[config.mk]
export PLATFORM = asap7
export DESIGN_NAME = pla_vec_sequencer_flat
export DESIGN_NICKNAME = d
export VERILOG_FILES = /design/src/rtl/pla_vec_sequencer_if.sv /design/src/rtl/pla_vec_sequencer.sv /design/src/flat_wrapper.sv
export SDC_FILE = /design/constraint.sdc
export NUM_CORES = 1
export LEC_CHECK = 0
export ABC_AREA = 1
export BUFFER_PORTS_ARGS = -buffer_cell BUFx2_ASAP7_75t_R
export CAP_MARGIN = 40
export CORE_MARGIN = 1
export CORE_UTILIZATION = 61
export CORNER = TC
export DETAILED_ROUTE_END_ITERATION = 16
export PLACE_DENSITY = 0.94
export SLEW_MARGIN = 10
export SYNTH_ARGS = -nofsm -noshare
export SYNTH_HDL_FRONTEND = slang
export SYNTH_SLANG_ARGS = --single-unit
[constraint.sdc]
# times in ps, capacitances in fF
create_clock -name clk -period 960 [get_ports clk]
set_input_delay 96 -clock clk [delete_from_list [all_inputs] [get_ports clk]]
set_output_delay 96 -clock clk [all_outputs]
set_load 5 [all_outputs]
[src/rtl/pla_vec_sequencer_if.sv]
// Stream handshake bundle for pla_vec_sequencer: vector in, result out.
interface pla_vec_sequencer_if #(
   parameter int unsigned NX = 17,
   parameter int unsigned NZ = 16
);
   logic          in_valid;
   logic          in_ready;
   logic [NX-1:0] in_x;
   logic          out_valid;
   logic          out_ready;
   logic [NX-1:0] out_x;
   logic [NZ-1:0] out_z;

   // Sequencer side: consumes vectors, produces results.
   modport slave (
      input  in_valid, in_x, out_ready,
      output in_ready, out_valid, out_x, out_z
   );

   // Environment side: produces vectors, consumes results.
   modport master (
      output in_valid, in_x, out_ready,
      input  in_ready, out_valid, out_x, out_z
   );
endinterface

[src/rtl/pla_vec_sequencer.sv]
// Registered stimulus/response wrapper around a combinational PLA.
// Stream mode applies one vector per handshake; sweep mode walks every
// input code and compacts the responses into a MISR signature.
module pla_vec_sequencer #(
   parameter int unsigned   NX     = 17,
   parameter int unsigned   NZ     = 16,
   parameter int unsigned   SETTLE = 1,
   parameter logic [NZ-1:0] POLY   = 16'h002D
) (
   input  logic                 clk,
   input  logic                 rst,
   pla_vec_sequencer_if.slave   bus,
   input  logic                 sweep_start,
   input  logic                 sig_clr,
   output logic [NX-1:0]        pla_x,
   input  logic [NZ-1:0]        pla_z,
   output logic [NZ-1:0]        signature,
   output logic                 busy,
   output logic                 done
);

   typedef enum logic [1:0] {
      IDLE  = 2'd0,
      DRIVE = 2'd1,
      EMIT  = 2'd2,
      DONE  = 2'd3
   } state_t;

   typedef enum logic {
      STREAM = 1'b0,
      SWEEP  = 1'b1
   } mode_t;

   localparam logic [3:0] SETTLE_W = 4'(SETTLE);

   state_t        state_q, state_d;
   mode_t         mode_q, mode_d;
   logic [NX-1:0] pla_x_q, pla_x_d;
   logic [NX-1:0] out_x_q, out_x_d;
   logic [NZ-1:0] out_z_q, out_z_d;
   logic [NZ-1:0] sig_q, sig_d;
   logic [NX-1:0] count_q, count_d;
   logic [3:0]    wait_q, wait_d;

   logic          capture;
   logic          last_code;
   logic [NZ-1:0] sig_next;

   assign capture   = (state_q == DRIVE) && (wait_q == SETTLE_W);
   assign last_code = (count_q == '1);
   assign sig_next  = {sig_q[NZ-2:0], 1'b0} ^ (sig_q[NZ-1] ? POLY : '0) ^ pla_z;

   // State register.
   always_ff @(posedge clk) begin
      if (rst) begin
         state_q <= IDLE;
      end else begin
         state_q <= state_d;
      end
   end

   // Next-state selection.
   always_comb begin
      state_d = state_q;
      case (state_q)
         IDLE: begin
            if (sweep_start || bus.in_valid) begin
               state_d = DRIVE;
            end
         end
         DRIVE: begin
            if (capture) begin
               if (mode_q == STREAM) begin
                  state_d = EMIT;
               end else if (last_code) begin
                  state_d = DONE;
               end
            end
         end
         EMIT: begin
            if (bus.out_ready) begin
               state_d = IDLE;
            end
         end
         DONE: begin
            state_d = IDLE;
         end
         default: state_d = IDLE;
      endcase
   end

   // Datapath registers.
   always_ff @(posedge clk) begin
      if (rst) begin
         mode_q  <= STREAM;
         pla_x_q <= '0;
         out_x_q <= '0;
         out_z_q <= '0;
         sig_q   <= '0;
         count_q <= '0;
         wait_q  <= '0;
      end else begin
         mode_q  <= mode_d;
         pla_x_q <= pla_x_d;
         out_x_q <= out_x_d;
         out_z_q <= out_z_d;
         sig_q   <= sig_d;
         count_q <= count_d;
         wait_q  <= wait_d;
      end
   end

   // Datapath next values: launch, settle count, capture and sweep step.
   always_comb begin
      mode_d  = mode_q;
      pla_x_d = pla_x_q;
      out_x_d = out_x_q;
      out_z_d = out_z_q;
      sig_d   = sig_q;
      count_d = count_q;
      wait_d  = wait_q;
      case (state_q)
         IDLE: begin
            if (sweep_start) begin
               mode_d  = SWEEP;
               count_d = '0;
               pla_x_d = '0;
               sig_d   = '0;
               wait_d  = '0;
            end else if (bus.in_valid) begin
               mode_d  = STREAM;
               pla_x_d = bus.in_x;
               wait_d  = '0;
            end else if (sig_clr) begin
               sig_d = '0;
            end
         end
         DRIVE: begin
            if (capture) begin
               sig_d = sig_next;
               if (mode_q == STREAM) begin
                  out_x_d = pla_x_q;
                  out_z_d = pla_z;
               end else if (!last_code) begin
                  count_d = count_q + NX'(1);
                  pla_x_d = count_q + NX'(1);
                  wait_d  = '0;
               end
            end else begin
               wait_d = wait_q + 4'd1;
            end
         end
         default: begin
         end
      endcase
   end

   // State-decoded outputs and register drives.
   always_comb begin
      bus.in_ready  = (state_q == IDLE) && !sweep_start;
      bus.out_valid = (state_q == EMIT);
      bus.out_x     = out_x_q;
      bus.out_z     = out_z_q;
      pla_x         = pla_x_q;
      signature     = sig_q;
      busy          = (state_q != IDLE);
      done          = (state_q == DONE);
   end

endmodule

[src/flat_wrapper.sv]
// flat-port wrapper written by rule: the top's interface ports become plain ports
module pla_vec_sequencer_flat 
#(
   parameter int unsigned   NX     = 17,
   parameter int unsigned   NZ     = 16,
   parameter int unsigned   SETTLE = 1,
   parameter logic [NZ-1:0] POLY   = 16'h002D
)
  (clk, rst, sweep_start, sig_clr, pla_x, pla_z, signature, busy, done, bus_in_valid, bus_in_x, bus_out_ready, bus_in_ready, bus_out_valid, bus_out_x, bus_out_z);
  pla_vec_sequencer_if #(.NX(NX), .NZ(NZ)) bus_i ();
  input  logic clk;
  input  logic rst;
  input  logic sweep_start;
  input  logic sig_clr;
  output logic [NX-1:0] pla_x;
  input  logic [NZ-1:0] pla_z;
  output logic [NZ-1:0] signature;
  output logic busy;
  output logic done;
  input wire logic [$bits(bus_i.in_valid)-1:0] bus_in_valid;
  input wire logic [$bits(bus_i.in_x)-1:0] bus_in_x;
  input wire logic [$bits(bus_i.out_ready)-1:0] bus_out_ready;
  output wire logic [$bits(bus_i.in_ready)-1:0] bus_in_ready;
  output wire logic [$bits(bus_i.out_valid)-1:0] bus_out_valid;
  output wire logic [$bits(bus_i.out_x)-1:0] bus_out_x;
  output wire logic [$bits(bus_i.out_z)-1:0] bus_out_z;
  assign bus_i.in_valid = bus_in_valid;
  assign bus_i.in_x = bus_in_x;
  assign bus_i.out_ready = bus_out_ready;
  assign bus_in_ready = bus_i.in_ready;
  assign bus_out_valid = bus_i.out_valid;
  assign bus_out_x = bus_i.out_x;
  assign bus_out_z = bus_i.out_z;
  pla_vec_sequencer #(.NX(NX), .NZ(NZ), .SETTLE(SETTLE), .POLY(POLY)) u_core (.clk(clk), .rst(rst), .bus(bus_i), .sweep_start(sweep_start), .sig_clr(sig_clr), .pla_x(pla_x), .pla_z(pla_z), .signature(signature), .busy(busy), .done(done));
endmodule
==> results of run 1 <==
==> area by class of cell <==
class,count,area share (%)
multi-input cells,399,48.4
flip-flops and latches,90,30.2
repair buffers,114,10.1
inverters,114,5.84
well taps,82,2.75
clock buffers,13,2.43
clock inverters,3,0.302
==> placed cells by master (no fill, tap or decap), types with 6 or more instances in the layout <==
cell type,count
DFFHQNx1,90
AOI21x1,47
OA21x2,92
NAND2x2,22
OAI21x1,49
AND2x2,16
INVx1,109
NAND2x1,49
XOR2x2,17
BUFx4,9
OR3x1,11
AO21x1,30
NOR2x1,51
AND3x1,6
BUFx2,108
==> per-layer routing <==
metal | vias to the layer above | share of wire, %
M7 | - | 0
M1 | 2190 | -
M3 | 362 | 50
M4 | 82 | 9.8
M5 | 0 | 4.5
M2 | 2831 | 36
M6 | 0 | 0
==> power breakdown <==
group,switching (mW),leakage (nW),internal [mW]
registers,0.0163,19.9,0.149
logic,0.164,57.0,0.0926
clock network,0.0400,3.26,0.0454
total,0.220,80.2,0.287
==> cells by family after synthesis <==
kind of cell | after synthesis
AOI/OAI and AO/OA | 221
xor gates and xnor gates | 17
buffers and inverters | 148
DFF | 90
and+or+nand+nor | 161
==> through the flow <==
stage               cells  util (%)  cell area [um2]  hold slack (ps)
floorplan             637         -             76.4             68.3
global placement      796      68.2             84.0             66.6
detailed placement    797      68.4             84.3             67.8
CTS                   813      70.4             86.6             49.9
global route          815      70.6             86.9             46.4
finish                815      70.6             86.9             50.3
==> path summary, 6_finish.rpt <==
kind / start / end / cells past startpoint
max: u_core.state_q[1] / u_core.wait_q[0] / 9
min: pla_z[6] / u_core.bus.out_z[6] / 2
max reg2reg: u_core.state_q[1] / u_core.wait_q[0] / 9
min reg2reg: u_core.pla_x[12] / u_core.pla_x[12] / 3
==> worst register-to-register path, delay by kind of cell, from the launching register on <==
kind | cells | stage delay [ps]
AOI/OAI and AO/OA | 2 | 57
buffers and inverters | 2 | 261
DFF | 1 | 84
and+or+nand+nor | 5 | 274
==> registers in the layout, indices dropped and copies added, names as in the netlist <==
name,count
u_core.mode_q,1
u_core.bus.out_z,16
u_core.count_q,17
u_core.bus.out_x,17
u_core.pla_x,17
u_core.state_q,2
u_core.wait_q,4
u_core.signature,16
==> out/qor.txt, run 1 <==
GR Layer Usage M3: 21.5%
Adder-Cell Fraction of Synth Area: 0%
worst path buffer plus inverter count: 2
I/O Buffers: 108
Worst Path Max Fanout: 34
DRT M2 WL: 522 um
routed wl M3: 726 um
Clock Tree Buf Depth: 2
Synth Flop Type: DFFHQNx1
H-tree level count: 3
M4 wire length: 143 um
Ys Warns: 1
xor/xnor cell area share of the yosys netlist: 3.57%
Crit. End Element: register
TritonCTS buffer count: 9
Syn Nets: 676
global-route wire length before repair: 2400 um
Max-slew headroom: 16.5%
top-area cell type share of the netlist area: 34.4%
Final min period: 678 ps
grt total ovfl: 0
synth unique cells: 22
RSZ-0062 raised after global routing: no
GPL Wtd Cong: 0.541
Synth top cells by count: 109 x INVx1, 92 x OA21x2, 90 x DFFHQNx1, 51 x NOR2x1
GRT Resource Usage Total: 10.4%
Pwr Density: 5830 nW/um2
clock skew: 4.40 ps
Setup Fix Bufs, Post-CTS: 0
CP max stage delay: 179 ps
root buf cell: BUFx4
Die Wd: 13.2 um
fraction of layout cells with a size suffix above 1: 39.2%
total number of vias: 5,465
row count: 41
Die H: 13.2 um
DRT antenna net count: 0
CTS Hold Bufs: 0
Layout area overhead: 13.9%
main combinational cell family by area after synthesis: compound AO/OA/AOI/OAI gates
setup ws final: 282 ps
post-synthesis compound-gate area fraction: 31.0%
vias in the first global route: 5,281
Layout fillers: 578
clock sinks: 90
grt M4 use: 2.08%
core area: 123 um2
via/cell ratio: 6.71
final hold vios: 0
Pleak: 80.2 nW
worst vdd ir: 0.00423 V
GRT busiest layer: M2
DR iter-0 viols: 66
CTS tree: built
HPWL Detailed: 1100 um
Slew Viols, Final: 0
#FFs+latches synth: 90
multi-input logic area: 42.1 um2
Skew-Pair Late Insertion Delay: 66 ps
Data required, critical path: 1023 ps
Syn Inst Count: 637
Critical Path AT: 741 ps
fmax: 1.47 GHz
Synth async-reset ratio: 0%
r2r setup slk: 282 ps
crit path cell chain: NAND2x2 > INVx3 > NAND2x1 > NOR2x1 > INVx1 > NAND2x1 > AO21x1 > NAND2x1 > AOI21x1
area share of and/or/nand/nor cells after synthesis: 20.6%
GR Layer Usage M2: 22.9%
Total Wirelength: 1460 um
CTS resizes: 0
pin count of the biggest net entering global routing: 38
DRC Markers: 0
Final setup viols: 0
CP delay by family, top: simple AND/OR/NAND/NOR gates
Final nets: 767
# diodes: 0
syn_area_per_cell: 0.120 um2
Top cell by count, worst path: NAND2x1
Synth area leaders: DFFHQNx1 34%, OA21x2 12%, OAI21x1 7.5%
DP Worst Slack: 299 ps
Design Power: 0.507 mW
io pins: 109
clock-pin slew on the worst setup and hold paths: 30 ps
Max-Cap Viols: 0
Final period util: 70.7%
leading area contributor after synthesis: DFFHQNx1
class of the worst hold path: primary input to register
Die ar.: 174 um2
Worst Tran Pin Value: 267 ps
Reg area: 26.2 um2
kind of critical path: register to register
setup TNS: 0 ps
CP Launch Type: register
first-pass iteration count of the detailed router: 3
Seq/Total Area, Yosys: 34.4%
slowest stage cell, crit path: INVx1
most numerous cell in the Yosys netlist: INVx1
Cell Area, Synth: 76.4 um2
Initial Util: 62.0%
Avg WL per Cell: 1.79 um
outcome: completed
(Power assumes the default switching activity.)
==> inputs of run 2 (changes only) <==
CORE_UTILIZATION = 51   (was 61)
PLACE_DENSITY = 0.85   (was 0.94)
clock period = 560 ps   (was 960 ps; I/O delays follow)
==> run 2 against run 1 <==
Effect of this change: critical path depth is the same; total power grew 76%; clock skew grew 1.6 ps; worst hold slack lost 41 ps; via count shrank 0.26%; sequential share of layout area shrank 0.48 points; critical endpoint is now u_core.count_q[14].
==> out/qor.txt, run 2 (same netlist as run 1, synthesis figures left out) <==
outcome: completed (unchanged)
Max-Cap Viols: 0 (unchanged)
GR Layer Usage M3: 18.6% (was 21.5%)
Crit. End Element: register (unchanged)
CTS Hold Bufs: 0 (unchanged)
Initial Util: 51.5% (was 62.0%)
class of the worst hold path: primary input to register (unchanged)
Die H: 14.2 um (was 13.2 um)
Pleak: 81.9 nW (was 80.2 nW)
Worst Path Max Fanout: 27 (was 34)
vias in the first global route: 5,303 (was 5,281)
Data required, critical path: 623 ps (was 1023 ps)
I/O Buffers: 108 (unchanged)
reg2reg path depth: 9 (unchanged)
global-route wire length before repair: 2450 um (was 2400 um)
clock sinks: 90 (unchanged)
clock skew: 5.96 ps (was 4.40 ps)
CP max stage delay: 84 ps (was 179 ps)
Avg WL per Cell: 1.81 um (was 1.79 um)
Top cell by count, worst path: NAND2x1 (unchanged)
fraction of layout cells with a size suffix above 1: 39.5% (was 39.2%)
GRT Resource Usage Total: 9.45% (was 10.4%)
worst vdd ir: 0.00332 V (was 0.00423 V)
core area: 148 um2 (was 123 um2)
setup TNS: 0 ps (unchanged)
most frequent cells in the layout: 109 x INVx1, 108 x BUFx2, 92 x OA21x2 (unchanged)
CTS resizes: 0 (unchanged)
DR iter-0 viols: 100 (was 66)
Die ar.: 203 um2 (was 174 um2)
RSZ-0062 raised after global routing: no (unchanged)
DRC Markers: 0 (unchanged)
commonest non-fill, non-tap cell in the layout: INVx1 (unchanged)
slowest stage cell, crit path: DFFHQNx1 (was INVx1)
via/cell ratio: 6.59 (was 6.71)
io pins: 109 (unchanged)
Die Wd: 14.2 um (was 13.2 um)
Clock Tree Buf Depth: 2 (unchanged)
final hold vios: 0 (unchanged)
root buf cell: BUFx4 (unchanged)
CTS tree: built (unchanged)
Skew-Pair Late Insertion Delay: 68 ps (was 66 ps)
row count: 45 (was 41)
fmax: 2.41 GHz (was 1.47 GHz)
Pwr Density: 10,100 nW/um2 (was 5830 nW/um2)
kind of critical path: register to register (unchanged)
pin count of the biggest net entering global routing: 38 (unchanged)
grt total ovfl: 0 (unchanged)
crit path cell chain: NAND2x2 > INVx3 > NAND2x1 > AOI22x1 > OAI21x1 > BUFx3 > NOR2x2 > NAND2x1 > AOI21x1 (was NAND2x2 > INVx3 > NAND2x1 > NOR2x1 > INVx1 > NAND2x1 > AO21x1 > NAND2x1 > AOI21x1)
total number of vias: 5,451 (was 5,465)
Final min period: 415 ps (was 678 ps)
Final nets: 771 (was 767)
grt M4 use: 2.88% (was 2.08%)
CP Launch Type: register (unchanged)
Layout area overhead: 15.7% (was 13.9%)
TritonCTS buffer count: 9 (unchanged)
Max-slew headroom: 52.7% (was 16.5%)
GRT busiest layer: M2 (unchanged)
first-pass iteration count of the detailed router: 4 (was 3)
HPWL Detailed: 1130 um (was 1100 um)
DRT antenna net count: 0 (unchanged)
Critical Path AT: 477 ps (was 741 ps)
GR Layer Usage M2: 21.5% (was 22.9%)
Hold Path Cell Cnt: 2 (unchanged)
Setup Fix Bufs, Post-CTS: 0 (unchanged)
Final period util: 74.1% (was 70.7%)
# diodes: 0 (unchanged)
GPL Wtd Cong: 0.574 (was 0.541)
placed cells: 809 (was 797)
Slew Viols, Final: 0 (unchanged)
clock-pin slew on the worst setup and hold paths: 31 ps (was 30 ps)
Design Power: 0.892 mW (was 0.507 mW)
Worst Tran Pin Value: 151 ps (was 267 ps)
Final setup viols: 0 (unchanged)
Total Wirelength: 1500 um (was 1460 um)
Finished Layout Cells: 827 (was 815)
r2r setup slk: 145 ps (was 282 ps)
Layout fillers: 747 (was 578)
H-tree level count: 3 (unchanged)
==> run 2: cell count changes in the layout (fill, tap and decap cells not counted), sizes merged <==
| cell | previous run | this run |
|---|---|---|
| BUF | 127 | 131 |
| CKINVDC | 0 | 1 |
| INV | 117 | 116 |
==> run 2: area by class of cell <==
class	count	area (um2)	area share, %
Clock buffer	13	2.43	2.76
Clock inverter	3	0.525	0.594
Inverter	114	5.07	5.74
Multi-Input combinational cell	399	42.1	47.7
Sequential cell	90	26.2	29.7
Tap cell	90	2.62	2.97
Timing Repair Buffer	118	9.33	10.6
==> run 2: report_power, final <==
part           internal, mW  switching, mW  leakage (nW)  total (mW)
sequential            0.256         0.0280          19.9       0.284
clock                0.0932         0.0720          3.93       0.165
combinational         0.162          0.282          58.1       0.444
total                 0.510          0.382          81.9       0.892
==> run 2: critical path: cells and delay by family, from the launching register on <==
| kind | cells | cell delay [ps] |
|---|---|---|
| and+or+nand+nor | 4 | 179 |
| AOI/OAI and AO/OA | 3 | 43 |
| DFF | 1 | 84 |
| buffers and inverters | 2 | 91 |
==> run 2: path summary, 6_finish.rpt <==
kind | from | to
worst max register to register | u_core.state_q[1] | u_core.count_q[14]
worst min register to register | u_core.pla_x[13] | u_core.pla_x[13]
worst max-delay path | u_core.state_q[1] | u_core.count_q[14]
worst min-delay path | pla_z[9] | u_core.bus.out_z[9]
==> run 2: layer usage <==
metal / vias to the layer above / wire length [um]
M7: - / 0
M3: 314 / 722
M5: 0 / 67
M6: 0 / 0
M2: 2867 / 547
M4: 72 / 159
M1: 2198 / -
==> run 2: per-stage QoR <==
step	area (um2)	setup slack [ps]	hold slack (ps)	utilization [%]
final	88.3	145	8.90	59.6
after global routing	88.3	133	3.97	59.6
after CTS	87.9	155	7.94	59.3
after floorplan	76.4	246	66.8	-
after global placement	84.5	168	66.8	57.0
after detailed placement	85.0	158	67.0	57.3
==> inputs of run 3 (changes only) <==
clock period = 340 ps   (was 560 ps; I/O delays follow)
==> run 3 against run 2 <==
Effect of this change: critical path depth down 5; clock power grew 64%; routed wire length up 4.3%; total power rose by 68%; sequential cell count stayed put; sequential share of layout area shrank 0.44 points; clock-buffer cell count rose by 1; sequential power increased by 64%; clock skew down 1.3 ps; via count rose by 3.9%; core utilization increased by 0.90 points; critical path type is now register to output pin.
==> out/qor.txt, run 3 (same netlist as run 1, synthesis figures left out) <==
outcome: completed (unchanged)
total number of vias: 5,661 (was 5,451)
pin count of the biggest net entering global routing: 34 (was 38)
Finished Layout Cells: 849 (was 827)
fraction of layout cells with a size suffix above 1: 41.2% (was 39.5%)
H-tree level count: 3 (unchanged)
Final min period: 331 ps
# diodes: 0 (unchanged)
first-pass iteration count of the detailed router: 3 (was 4)
kind of critical path: register to output pin (was register to register)
via/cell ratio: 6.67 (was 6.59)
Critical Path AT: 297 ps (was 477 ps)
Die ar.: 203 um2 (unchanged)
Skew-Pair Late Insertion Delay: 67 ps (was 68 ps)
worst r2r src: u_core.state_q[0] (was u_core.state_q[1])
Worst Path Max Fanout: 19 (was 27)
Slew Viols, Final: 0 (unchanged)
Final setup viols: 0 (unchanged)
Max-Cap Viols: 0 (unchanged)
hold_sp: pla_z[9] (unchanged)
Pleak: 83.6 nW (was 81.9 nW)
r2r endpoint: u_core.wait_q[3] (was u_core.count_q[14])
clock sinks: 90 (unchanged)
HPWL Detailed: 1170 um (was 1130 um)
CP max stage delay: 68 ps (was 84 ps)
TritonCTS buffer count: 9 (unchanged)
routed wl M3: 800 um (was 722 um)
Worst Tran Pin Value: 124 ps (was 151 ps)
Endpoint, Worst Hold: u_core.bus.out_z[9] (unchanged)
Die H: 14.2 um (unchanged)
Layout area overhead: 17.5% (was 15.7%)
core area: 148 um2 (unchanged)
Clock Tree Buf Depth: 2 (unchanged)
row count: 45 (unchanged)
reg2reg path depth: 10 (was 9)
final hold vios: 0 (unchanged)
DRT M2 WL: 527 um (was 547 um)
DR iter-0 viols: 78 (was 100)
slowest stage cell, crit path: DFFHQNx1 (unchanged)
DRC Markers: 0 (unchanged)
M4 wire length: 150 um (was 159 um)
Avg WL per Cell: 1.84 um (was 1.81 um)
r2r setup slk: 24 ps (was 145 ps)
Final period util: 97.3%
most frequent cells in the layout: 124 x BUFx2, 109 x INVx1, 92 x OA21x2 (was 109 x INVx1, 108 x BUFx2, 92 x OA21x2)
minimum hold slack: 5.34 ps (was 8.90 ps)
Initial Util: 51.5% (unchanged)
multi-input logic area: 42.1 um2 (unchanged)
crit path cell chain: BUFx3 > AND3x1 > BUFx6f > BUFx2 (was NAND2x2 > INVx3 > NAND2x1 > AOI22x1 > OAI21x1 > BUFx3 > NOR2x2 > NAND2x1 > AOI21x1)
clock-pin slew on the worst setup and hold paths: 30 ps (was 31 ps)
Total Wirelength: 1560 um (was 1500 um)
DRT antenna net count: 0 (unchanged)
Design Power: 1.50 mW (was 0.892 mW)
Final nets: 793 (was 771)
setup TNS: 0 ps (unchanged)
RSZ-0062 raised after global routing: no (unchanged)
CP Launch Type: register (unchanged)
Die Wd: 14.2 um (unchanged)
I/O Buffers: 108 (unchanged)
Layout fillers: 731 (was 747)
worst vdd ir: 0.00481 V (was 0.00332 V)
commonest non-fill, non-tap cell in the layout: BUFx2 (was INVx1)
placed cells: 817 (was 809)
grt total ovfl: 0 (unchanged)
vias in the first global route: 5,387 (was 5,303)
GPL Wtd Cong: 0.557 (was 0.574)
root buf cell: BUFx4 (unchanged)
Hold Path Cell Cnt: 3 (was 2)
Reg area: 26.2 um2 (unchanged)
class of the worst hold path: primary input to register (unchanged)
Data required, critical path: 306 ps (was 623 ps)
fmax: 3.02 GHz
final core utilization: 60.5% (was 59.6%)
global-route wire length before repair: 2490 um (was 2450 um)
Max-slew headroom: 61.4% (was 52.7%)
Pwr Density: 16,700 nW/um2 (was 10,100 nW/um2)
clock skew: 4.68 ps (was 5.96 ps)
io pins: 109 (unchanged)
CTS tree: built (unchanged)
GRT Resource Usage Total: 9.72% (was 9.45%)
Crit. End Element: output pin (was register)
-- run 3: final cells by class --
type                    instances  area share [%]
multi-input cells             399            47.0
flip-flops and latches         90            29.3
repair buffers                140            12.2
inverters                     114            5.66
well taps                      90            2.93
clock buffers                  14            2.85
clock inverters                 2           0.195
-- run 3: metal layers --
layer	part of all wire [%]	track usage, %	up-vias
M3	51	20.5	338
M5	5.2	4.41	0
M6	0	0	0
M1	-	-	2242
M4	9.6	2.56	83
M7	0	0	-
M2	34	19.8	2998
-- run 3: where the power goes --
| group | switching, mW | internal [mW] | leakage, nW |
|---|---|---|---|
| registers | 0.0446 | 0.421 | 19.9 |
| logic | 0.474 | 0.287 | 59.9 |
| clock network | 0.115 | 0.156 | 3.87 |
-- run 3: timing repair --
| action | in CTS | in global routing |
|---|---|---|
| gates resized for setup | 2 | 2 |
| hold endpoints to repair | 16 | 0 |
| setup buffers | 0 | 0 |
| hold buffers | 16 | 0 |
| gates cloned | 0 | 0 |
| endpoints found under the setup margin | 1 | 1 |
-- run 3: through the flow --
stage,area [um2],worst slack (ps)
after CTS,89.7,1.12
after global routing,89.7,3.70
final,89.7,9.26
after global placement,85.4,39.2
after detailed placement,85.7,29.7
after floorplan,76.4,25.8
-- run 3: how the worst max path moves through the flow --
stage                                    to  cells after the start  slack [ps]              start
final                          bus_in_ready                      4           9  u_core.state_q[1]
after global routing           bus_in_ready                      4           4  u_core.state_q[1]
after floorplan           u_core.count_q[0]                      9          26  u_core.count_q[0]
after CTS                      bus_in_ready                      4           1  u_core.state_q[1]
after detailed placement    u_core.pla_x[6]                      9          30  u_core.count_q[1]
after global placement      u_core.pla_x[5]                      9          39  u_core.count_q[0]
-- run 3: worst max-delay path, delay by kind of cell (launching register included) --
family                 cells  cell delay, ps
buffers and inverters      3             109
flip-flops                 1              68
AND/OR/NAND/NOR            1              45
